### src/rtl/seg7_scan_ctrl_pkg.sv
// Shared types and constants for the multiplexed seven-segment scan controller.
// Segment patterns are active-low in bit order g..a ([6:0]).
package seg7_scan_ctrl_pkg;

  typedef enum logic [1:0] {
    ST_IDLE  = 2'b00,
    ST_BLANK = 2'b01,
    ST_SHOW  = 2'b10
  } state_e;

  localparam logic [7:0] LEDS_OFF  = 8'hFF;
  localparam logic [6:0] SEG_BLANK = 7'b1111111;

  localparam logic [6:0] SEG_0 = 7'b1000000;
  localparam logic [6:0] SEG_1 = 7'b1111001;
  localparam logic [6:0] SEG_2 = 7'b0100100;
  localparam logic [6:0] SEG_3 = 7'b0110000;
  localparam logic [6:0] SEG_4 = 7'b0011001;
  localparam logic [6:0] SEG_5 = 7'b0010010;
  localparam logic [6:0] SEG_6 = 7'b0000010;
  localparam logic [6:0] SEG_7 = 7'b1111000;
  localparam logic [6:0] SEG_8 = 7'b0000000;
  localparam logic [6:0] SEG_9 = 7'b0011000;
  localparam logic [6:0] SEG_A = 7'b0001000;
  localparam logic [6:0] SEG_B = 7'b0000011;
  localparam logic [6:0] SEG_C = 7'b0100111;
  localparam logic [6:0] SEG_D = 7'b0100001;
  localparam logic [6:0] SEG_E = 7'b0000110;
  localparam logic [6:0] SEG_F = 7'b0001110;

endpackage

### src/rtl/seg7_hex_decode.sv
// Combinational hex nibble to active-low seven-segment pattern.
module seg7_hex_decode
  import seg7_scan_ctrl_pkg::*;
(
  input  logic [3:0] nibble,
  output logic [6:0] seg
);

  // Table lookup of the glyph for one nibble
  always_comb begin
    seg = SEG_BLANK;
    case (nibble)
      4'h0:    seg = SEG_0;
      4'h1:    seg = SEG_1;
      4'h2:    seg = SEG_2;
      4'h3:    seg = SEG_3;
      4'h4:    seg = SEG_4;
      4'h5:    seg = SEG_5;
      4'h6:    seg = SEG_6;
      4'h7:    seg = SEG_7;
      4'h8:    seg = SEG_8;
      4'h9:    seg = SEG_9;
      4'hA:    seg = SEG_A;
      4'hB:    seg = SEG_B;
      4'hC:    seg = SEG_C;
      4'hD:    seg = SEG_D;
      4'hE:    seg = SEG_E;
      4'hF:    seg = SEG_F;
      default: seg = SEG_BLANK;
    endcase
  end

endmodule

### src/rtl/seg7_scan_ctrl.sv
// Multiplexed seven-segment scan controller with double-buffered display data,
// per-slot anode dead time and optional leading-zero suppression.
module seg7_scan_ctrl
  import seg7_scan_ctrl_pkg::*;
#(
  parameter int NUM_DIGITS   = 4,
  parameter int TICK_DIV     = 50000,
  parameter int BLANK_CYCLES = 1000
) (
  input  logic                    i_clk,
  input  logic                    i_rst,
  input  logic                    i_enable,
  input  logic [4*NUM_DIGITS-1:0] i_value,
  input  logic [NUM_DIGITS-1:0]   i_dp,
  input  logic                    i_load,
  input  logic                    i_lz_blank,
  output logic [7:0]              o_leds,
  output logic [NUM_DIGITS-1:0]   o_anode,
  output logic                    o_frame
);

  localparam int CW = $clog2(TICK_DIV);
  localparam int IW = $clog2(NUM_DIGITS);
  localparam logic [CW-1:0] CNT_LAST   = CW'(TICK_DIV - 1);
  localparam logic [CW-1:0] CNT_PRE    = CW'(TICK_DIV - 2);
  localparam logic [CW-1:0] BLANK_LAST = CW'(BLANK_CYCLES - 1);
  localparam logic [CW-1:0] CNT_ONE    = CW'(1'b1);
  localparam logic [IW-1:0] IDX_LAST   = IW'(NUM_DIGITS - 1);
  localparam logic [IW-1:0] IDX_ONE    = IW'(1'b1);
  localparam logic [IW-1:0] IDX_ZERO   = {IW{1'b0}};
  localparam logic [CW-1:0] CNT_ZERO   = {CW{1'b0}};
  localparam logic [NUM_DIGITS-1:0] ANODE_OFF = {NUM_DIGITS{1'b1}};
  localparam logic [NUM_DIGITS-1:0] ONE_HOT0  = {{(NUM_DIGITS-1){1'b0}}, 1'b1};

  state_e                  state_r;
  state_e                  state_nxt_s;
  logic [CW-1:0]           cnt_r;
  logic [CW-1:0]           cnt_nxt_s;
  logic [IW-1:0]           idx_r;
  logic [IW-1:0]           idx_nxt_s;
  logic                    frame_r;
  logic                    frame_nxt_s;

  logic [4*NUM_DIGITS-1:0] pend_val_r;
  logic [NUM_DIGITS-1:0]   pend_dp_r;
  logic [4*NUM_DIGITS-1:0] shadow_val_r;
  logic [NUM_DIGITS-1:0]   shadow_dp_r;

  logic [3:0]              nibble_s;
  logic [6:0]              seg_s;
  logic [NUM_DIGITS-1:0]   lz_zero_s;
  logic                    blank_digit_s;
  logic [7:0]              leds_nxt_s;
  logic [NUM_DIGITS-1:0]   anode_nxt_s;
  logic [7:0]              leds_r;
  logic [NUM_DIGITS-1:0]   anode_r;

  // Scan state, slot counter, digit index and frame marker registers
  always_ff @(posedge i_clk) begin
    if (i_rst) begin
      state_r <= ST_IDLE;
      cnt_r   <= CNT_ZERO;
      idx_r   <= IDX_ZERO;
      frame_r <= 1'b0;
    end else begin
      state_r <= state_nxt_s;
      cnt_r   <= cnt_nxt_s;
      idx_r   <= idx_nxt_s;
      frame_r <= frame_nxt_s;
    end
  end

  // Next-state logic for the slot sequencer
  always_comb begin
    state_nxt_s = state_r;
    cnt_nxt_s   = cnt_r;
    idx_nxt_s   = idx_r;
    if (!i_enable) begin
      state_nxt_s = ST_IDLE;
      cnt_nxt_s   = CNT_ZERO;
      idx_nxt_s   = IDX_ZERO;
    end else begin
      case (state_r)
        ST_IDLE: begin
          state_nxt_s = ST_BLANK;
          cnt_nxt_s   = CNT_ZERO;
          idx_nxt_s   = IDX_ZERO;
        end
        ST_BLANK: begin
          cnt_nxt_s = cnt_r + CNT_ONE;
          if (cnt_r == BLANK_LAST) begin
            state_nxt_s = ST_SHOW;
          end else begin
            state_nxt_s = ST_BLANK;
          end
        end
        ST_SHOW: begin
          if (cnt_r == CNT_LAST) begin
            state_nxt_s = ST_BLANK;
            cnt_nxt_s   = CNT_ZERO;
            if (idx_r == IDX_LAST) begin
              idx_nxt_s = IDX_ZERO;
            end else begin
              idx_nxt_s = idx_r + IDX_ONE;
            end
          end else begin
            cnt_nxt_s = cnt_r + CNT_ONE;
          end
        end
        default: begin
          state_nxt_s = ST_IDLE;
          cnt_nxt_s   = CNT_ZERO;
          idx_nxt_s   = IDX_ZERO;
        end
      endcase
    end
  end

  // Registered so that o_frame is high during the final SHOW cycle of the last digit
  always_comb begin
    if (i_enable && (state_r != ST_IDLE) && (cnt_r == CNT_PRE) && (idx_r == IDX_LAST)) begin
      frame_nxt_s = 1'b1;
    end else begin
      frame_nxt_s = 1'b0;
    end
  end

  // Pending/shadow double buffer; shadow only changes at a frame boundary or while dark
  always_ff @(posedge i_clk) begin
    if (i_rst) begin
      pend_val_r   <= {(4*NUM_DIGITS){1'b0}};
      pend_dp_r    <= {NUM_DIGITS{1'b0}};
      shadow_val_r <= {(4*NUM_DIGITS){1'b0}};
      shadow_dp_r  <= {NUM_DIGITS{1'b0}};
    end else if ((state_r == ST_IDLE) && i_load) begin
      pend_val_r   <= i_value;
      pend_dp_r    <= i_dp;
      shadow_val_r <= i_value;
      shadow_dp_r  <= i_dp;
    end else if (frame_r) begin
      if (i_load) begin
        pend_val_r   <= i_value;
        pend_dp_r    <= i_dp;
        shadow_val_r <= i_value;
        shadow_dp_r  <= i_dp;
      end else begin
        shadow_val_r <= pend_val_r;
        shadow_dp_r  <= pend_dp_r;
      end
    end else if (i_load) begin
      pend_val_r <= i_value;
      pend_dp_r  <= i_dp;
    end
  end

  assign nibble_s = shadow_val_r[{idx_r, 2'b00} +: 4];

  seg7_hex_decode u_decode (
    .nibble (nibble_s),
    .seg    (seg_s)
  );

  // lz_zero_s[k]: nibble k and every more significant nibble are zero
  always_comb begin
    lz_zero_s = {NUM_DIGITS{1'b0}};
    lz_zero_s[NUM_DIGITS-1] = (shadow_val_r[4*NUM_DIGITS-1 -: 4] == 4'h0);
    for (int k = NUM_DIGITS - 2; k >= 0; k--) begin
      lz_zero_s[k] = lz_zero_s[k+1] && (shadow_val_r[4*k +: 4] == 4'h0);
    end
  end

  assign blank_digit_s = i_lz_blank && (idx_r != IDX_ZERO) && lz_zero_s[idx_r];

  // Output pattern for the current slot
  always_comb begin
    leds_nxt_s  = LEDS_OFF;
    anode_nxt_s = ANODE_OFF;
    if (state_r == ST_SHOW) begin
      anode_nxt_s = ~(ONE_HOT0 << idx_r);
      if (blank_digit_s) begin
        leds_nxt_s = {~shadow_dp_r[idx_r], SEG_BLANK};
      end else begin
        leds_nxt_s = {~shadow_dp_r[idx_r], seg_s};
      end
    end else begin
      leds_nxt_s  = LEDS_OFF;
      anode_nxt_s = ANODE_OFF;
    end
  end

  // Glitch-free registered segment and anode drive
  always_ff @(posedge i_clk) begin
    if (i_rst) begin
      leds_r  <= LEDS_OFF;
      anode_r <= ANODE_OFF;
    end else begin
      leds_r  <= leds_nxt_s;
      anode_r <= anode_nxt_s;
    end
  end

  assign o_leds  = leds_r;
  assign o_anode = anode_r;
  assign o_frame = frame_r;

endmodule

### config.mk
export PLATFORM = asap7
export DESIGN_NAME = seg7_scan_ctrl
export DESIGN_NICKNAME = d
export VERILOG_FILES = /design/src/rtl/seg7_scan_ctrl_pkg.sv /design/src/rtl/seg7_hex_decode.sv /design/src/rtl/seg7_scan_ctrl.sv
export SDC_FILE = /design/constraint.sdc
export NUM_CORES = 1
export LEC_CHECK = 0
export BUFFER_PORTS_ARGS = -buffer_cell BUFx3_ASAP7_75t_R
export CORE_MARGIN = 3
export CORE_UTILIZATION = 34
export CORNER = TC
export DETAILED_ROUTE_END_ITERATION = 8
export GPL_ROUTABILITY_DRIVEN = 0
export PLACE_DENSITY = 0.51
export SLEW_MARGIN = 20
export SYNTH_ARGS = -nofsm -noshare
export SYNTH_HDL_FRONTEND = slang
export SYNTH_SLANG_ARGS = --single-unit
### constraint.sdc
# times in ps, capacitances in fF
create_clock -name i_clk -period 360 [get_ports i_clk]
set_input_delay 72 -clock i_clk [delete_from_list [all_inputs] [get_ports i_clk]]
set_output_delay 72 -clock i_clk [all_outputs]
set_load 10 [all_outputs]
==> reports/summary.txt, run 1 <==
status = complete, no violations
Setup-failing EPs final = 0
Seq/Total Area, Yosys = 0.417
Pwr Density = 7970 nW/um^2
vias in the first global route = 3041
DRT Pass-1 Iters = 4
pre-CTS setup slack = 43.6 ps
Critical Path Start Type = flip-flop
root buf cell = BUFx4
Starting Density = 0.352
Critical Path End Type = flip-flop
drt total wl = 934 um
Die Wd = 18.3 um
VDD IR max = 1.76 mV
setup tns final = 0 ps
NetSw = 0.110 mW
Starting DRT DRC Count = 59
Min Hold Slack = 41.6 ps
hold buffers post-CTS = 0
max_slew headroom = 0.385
Clk pwr share = 0.313
CTS tree = done
DR WL/cell = 1.88 um
ANT cells = 0
RSZ-0062 raised after global routing = no
sequential power share = 0.557
routed vias/inst = 6.40
global-route usage over all layers = 0.0342
Internal = 0.346 mW
filler cell count = 708
first-pass GRT wire length = 1.49 mm
gr ovfl total = 0
Worst-path clk slew = 21 ps
# rows = 44
Worst-Margin Slew = 197 ps
placed insts = 485
Post-Layout Cell Count = 498
Die H = 18.3 um
clock latency on the worst-skew pair = 62 ps
MaxCap Viol Count = 0
final hold vios = 0
Worst EP required = 411 ps
final setup margin = 44.1 ps
crit path kind = flip-flop to flip-flop
Final ANT Viol Nets = 0
final slew viol count = 0
share of layout cells above drive strength 1 = 0.363
Netlist Area Pre-Place = 51.0 um^2
Cells after Synth = 374
Comb power frac = 0.130
Setup Skew = 3.73 ps
pin count of the biggest net entering global routing = 41
Port Buf Inserts = 37
via count = 3189
Worst Hold Class = primary input to flip-flop
I/O pin cnt = 38
Nets = 433
Clock Path Buffers = 2
Sw Ratio = 0.242
Critical Path AT = 367 ps
Leak Pwr = 47.8 nW
# DRC = 0
min Tclk post-route = 316 ps
Pwr Total = 0.456 mW
Max Fclk = 3170 MHz
period utilization = 0.878
Resized cells post-CTS = 0
CTS Sinks = 73
Area Growth Syn to Fin = 12.2%
Avg Cell Area, Syn = 0.136 um^2
net count after synthesis = 399
detailed placement HPWL = 700 um
CTS buffer count = 9
die area = 333 um^2
Core Footprint = 145 um^2
Setup Buffers After CTS = 0
Crit Path Max Fanout = 7
Yosys reg bits = 73
Distinct cells, synth = 32
Synth warnings = 1
H-tree depth = 3
==> kinds of logic (layout without fill, tap and decap cells) <==
kind of cell,after synthesis,after routing,synth area share
simple gates,166,166,0.295
compound gates,82,82,0.222
buf+inv,49,85,0.0531
xor+xnor,4,4,0.0126
flops,73,73,0.417
==> state kept, by name, summed over array words and instances, names as in the netlist <==
register	flops
cnt_r	16
pend_val_r	16
shadow_val_r	16
o_leds	8
o_anode	4
pend_dp_r	4
shadow_dp_r	4
idx_r	2
state_r	2
o_frame	1
==> synthesized netlist by cell type <==
cell type	n	area share
BUFx2	18	0.026
OR2x4	1	0.0023
XNOR2x2	2	0.0063
INVx1	30	0.026
XOR2x2	2	0.0063
AND5x1	2	0.0046
AO211x2	6	0.027
AND2x2	35	0.060
OR5x1	2	0.0046
AND2x4	1	0.0029
AOI211x1	24	0.082
OR3x1	12	0.021
OA31x2	1	0.0043
OR5x2	1	0.0026
OR2x2	7	0.012
AND3x1	18	0.031
DFFHQNx1	73	0.42
OA22x2	1	0.0029
NAND2x1	41	0.070
OA222x2	1	0.0034
AO221x1	5	0.014
BUFx3	1	0.0017
OA211x2	7	0.016
NOR2x1	31	0.053
OA21x2	27	0.054
AND4x1	9	0.018
OR4x2	1	0.0023
OR4x1	3	0.0060
AO21x1	9	0.015
OR3x2	1	0.0020
OAI21x1	1	0.0023
NAND3x1	1	0.0031
==> cells in the final DEF, fill, tap and decap left out <==
cell and instances:
AND2x2 35, AND2x4 1, AND3x1 18, AND4x1 9
AND5x1 2, AO211x2 6, AO21x1 9, AO221x1 5
AOI211x1 24, BUFx10 1, BUFx2 2, BUFx3 42
BUFx4 9, BUFx4f 1, DFFHQNx1 73, INVx1 30
NAND2x1 41, NAND3x1 1, NOR2x1 31, OA211x2 7
OA21x2 27, OA222x2 1, OA22x2 1, OA31x2 1
OAI21x1 1, OR2x2 7, OR2x4 1, OR3x1 12
OR3x2 1, OR4x1 3, OR4x2 1, OR5x1 2
OR5x2 1, XNOR2x2 2, XOR2x2 2
==> worst max-delay path, stage by stage, from the launching register on <==
cell,delay (ps)
DFFHQNx1,71
OR5x2,74
OR3x2,49
OR5x1,55
XOR2x2,38
AND2x4,18
==> metal layers <==
layer	vias up	track usage	wire (um)
M1	1348	-	-
M2	1715	0.0777	423
M6	0	0	0
M5	0	0.0176	44
M3	95	0.0572	398
M4	31	0.0158	67
M7	-	0	0
==> through the flow <==
| step | utilization | cell area (um^2) |
|---|---|---|
| 4_1_cts | 0.395 | 57.3 |
| 5_1_grt | 0.395 | 57.3 |
| 3_5_place_dp | 0.385 | 55.9 |
| 3_3_place_gp | 0.385 | 55.9 |
| 6_report | 0.395 | 57.3 |
| 2_1_floorplan | - | 51.0 |
==> area by class of cell <==
class / instances / area, um^2 / share of cell area
clock buffers: 13 / 1.39 / 0.0242
inverters: 30 / 1.31 / 0.0229
multi-input cells: 252 / 27.0 / 0.472
flip-flops and latches: 73 / 21.3 / 0.372
well taps: 88 / 2.57 / 0.0448
repair buffers: 42 / 3.67 / 0.0642
==> power groups by stage <==
stage                     clock (mW)  combinational, mW  sequential (mW)
after floorplan                    0             0.0504            0.263
after global placement             0             0.0596            0.264
after detailed placement           0             0.0598            0.264
after CTS                      0.147             0.0600            0.254
after global routing           0.153             0.0627            0.255
final                          0.143             0.0594            0.254
==> final timing paths <==
path                                           endpoint  slack (ps)  cells past startpoint                    start
worst max register to register     cnt_r[15]$_SDFF_PP0_          44                      5      cnt_r[4]$_SDFF_PP0_
worst max-delay path               cnt_r[15]$_SDFF_PP0_          44                      5      cnt_r[4]$_SDFF_PP0_
worst min register to register  pend_dp_r[1]$_SDFF_PP0_          68                      2  pend_dp_r[1]$_SDFF_PP0_
worst min-delay path            state_r[0]$_SDFFE_PP0P_          42                      4                 i_enable
Note: power is estimated with default switching activity, not from simulation.
==> run 2, diff against run 1 <==
Settings changed: PLACE_DENSITY 0.51 to default.
==> run 2 against run 1 <==
- die area stayed put
- count of clock-buffer cells in the layout is 2 higher
- critical endpoint unchanged
- total power is 4.3% higher
- clock skew is 0.065 ps higher
==> reports/summary.txt, run 2 (same netlist as run 1, synthesis figures left out) <==
status = complete, no violations (unchanged)
ANT cells = 0 (unchanged)
RSZ-0062 raised after global routing = no (unchanged)
Setup Buffers After CTS = 0 (unchanged)
Core Footprint = 145 um^2 (unchanged)
cells along the critical path = OR5x2, OR3x2, OR5x1, XOR2x2, AND2x4 (unchanged)
Starting Density = 0.352 (unchanged)
# DRC = 0 (unchanged)
Critical Path Slowest Stage Cell = OR5x2 (unchanged)
final hold vios = 0 (unchanged)
hold path endpoint = state_r[0]$_SDFFE_PP0P_ (unchanged)
Port Buf Inserts = 37 (unchanged)
Setup Skew = 3.80 ps (was 3.73 ps)
MaxCap Viol Count = 0 (unchanged)
placed insts = 485 (unchanged)
Resized cells post-CTS = 0 (unchanged)
Pwr Density = 8260 nW/um^2 (was 7970 nW/um^2)
CP delay by family, top = simple AND/OR/NAND/NOR gates (unchanged)
reg2reg path depth = 5 (unchanged)
Critical Path Max Stage Delay = 74 ps (about the same)
most common cell after layout, fill and taps aside = DFFHQNx1 (unchanged)
dpl cell area = 55.9 um^2 (unchanged)
clock latency on the worst-skew pair = 63 ps (was 62 ps)
commonest non-fill, non-tap cells in the layout = 73 x DFFHQNx1, 42 x BUFx3, 41 x NAND2x1 (unchanged)
filler cell count = 705 (was 708)
setup tns final = 0 ps (unchanged)
routed vias/inst = 6.30 (was 6.40)
pin count of the biggest net entering global routing = 41 (unchanged)
FF-to-FF setup slack = 43 ps (was 44 ps)
Final ANT Viol Nets = 0 (unchanged)
Worst-path clk slew = 22 ps (was 21 ps)
VDD IR max = 1.72 mV (was 1.76 mV)
I/O pin cnt = 38 (unchanged)
DRT Pass-1 Iters = 4 (unchanged)
root buf cell = BUFx4 (unchanged)
Critical Path End Type = flip-flop (unchanged)
CTS buffer count = 9 (unchanged)
Die Wd = 18.3 um (unchanged)
Max Fclk = 3160 MHz (was 3170 MHz)
die area = 333 um^2 (unchanged)
CTS Sinks = 73 (unchanged)
Clock Path Buffers = 2 (unchanged)
Nets = 433 (unchanged)
period utilization = 0.879 (was 0.878)
# rows = 44 (unchanged)
min Tclk post-route = 317 ps (was 316 ps)
global-route usage over all layers = 0.0335 (was 0.0342)
Worst Hold Path Cells = 4 (unchanged)
Critical Path Start Type = flip-flop (unchanged)
max_slew headroom = 0.367 (was 0.385)
Starting DRT DRC Count = 58 (was 59)
crit path kind = flip-flop to flip-flop (unchanged)
Min Hold Slack = 42.2 ps (was 41.6 ps)
Die H = 18.3 um (unchanged)
first-pass GRT wire length = 1.43 mm (was 1.49 mm)
r2r endpoint = cnt_r[15]$_SDFF_PP0_ (unchanged)
Critical Path AT = 369 ps (was 367 ps)
Buf/Inv on CP = 0 (unchanged)
Worst Hold Class = primary input to flip-flop (unchanged)
H-tree depth = 3 (unchanged)
Crit Path Max Fanout = 7 (unchanged)
share of layout cells above drive strength 1 = 0.368 (was 0.363)
Worst EP required = 412 ps (was 411 ps)
hold_sp = i_enable (unchanged)
detailed placement HPWL = 685 um (was 700 um)
drt total wl = 917 um (was 934 um)
vias in the first global route = 2881 (was 3041)
Setup-failing EPs final = 0 (unchanged)
final slew viol count = 0 (unchanged)
finished layout cell area = 57.6 um^2 (was 57.3 um^2)
Top Registers = cnt_r (16), pend_val_r (16), shadow_val_r (16) (unchanged)
Worst-Margin Slew = 203 ps (was 197 ps)
CTS tree = done (unchanged)
Post-Layout Cell Count = 501 (was 498)
Leak Pwr = 48.3 nW (was 47.8 nW)
hold buffers post-CTS = 0 (unchanged)
DR WL/cell = 1.83 um (was 1.88 um)
Area Growth Syn to Fin = 12.9% (was 12.2%)
gr ovfl total = 0 (unchanged)
via count = 3155 (was 3189)
Worst R2R Start = cnt_r[4]$_SDFF_PP0_ (unchanged)
## run 2: power by group
group          switching [mW]  internal [mW]
combinational          0.0292         0.0301
sequential            0.00553          0.249
clock                  0.0804         0.0822
## run 2: worst max-delay path by stage
stage / startpoint / endpoint / slack, ps / cells after the start
3_5_place_dp: cnt_r[4]$_SDFF_PP0_ / cnt_r[15]$_SDFF_PP0_ / 44 / 5
2_1_floorplan: cnt_r[3]$_SDFF_PP0_ / cnt_r[15]$_SDFF_PP0_ / 55 / 5
5_1_grt: cnt_r[4]$_SDFF_PP0_ / cnt_r[15]$_SDFF_PP0_ / 35 / 5
6_report: cnt_r[4]$_SDFF_PP0_ / cnt_r[15]$_SDFF_PP0_ / 43 / 5
3_3_place_gp: cnt_r[4]$_SDFF_PP0_ / cnt_r[15]$_SDFF_PP0_ / 48 / 5
4_1_cts: cnt_r[4]$_SDFF_PP0_ / cnt_r[15]$_SDFF_PP0_ / 42 / 5
## run 2: per-stage QoR
stage	setup WS, ps	util	power, mW
floorplan	54.8	-	0.313
global placement	47.6	0.385	0.323
detailed placement	44.4	0.385	0.324
CTS	41.8	0.397	0.480
global route	35.3	0.397	0.491
finish	43.4	0.397	0.476
## run 2: worst reg2reg max path: cells and delay by family, from the launching register on
kind	cells	stage delay (ps)
and+or+nand+nor	4	197
DFF	1	71
xor gates and xnor gates	1	38
## run 2: layer usage
| metal | wire length (um) | track usage | vias to the layer above |
|---|---|---|---|
| M7 | 0 | 0 | - |
| M6 | 0 | 0 | 0 |
| M5 | 50 | 0.0166 | 0 |
| M4 | 75 | 0.0183 | 27 |
| M3 | 377 | 0.0538 | 116 |
| M2 | 413 | 0.0766 | 1661 |
| M1 | - | - | 1351 |
## run 2: layout make-up
class / count / area, um^2 / area share
Multi-Input combinational cell: 252 / 27.0 / 0.469
Timing Repair Buffer: 42 / 3.67 / 0.0638
Tap cell: 88 / 2.57 / 0.0445
Inverter: 30 / 1.31 / 0.0228
Sequential cell: 73 / 21.3 / 0.369
Clock buffer: 15 / 1.66 / 0.0288
Clock inverter: 1 / 0.0729 / 0.00127
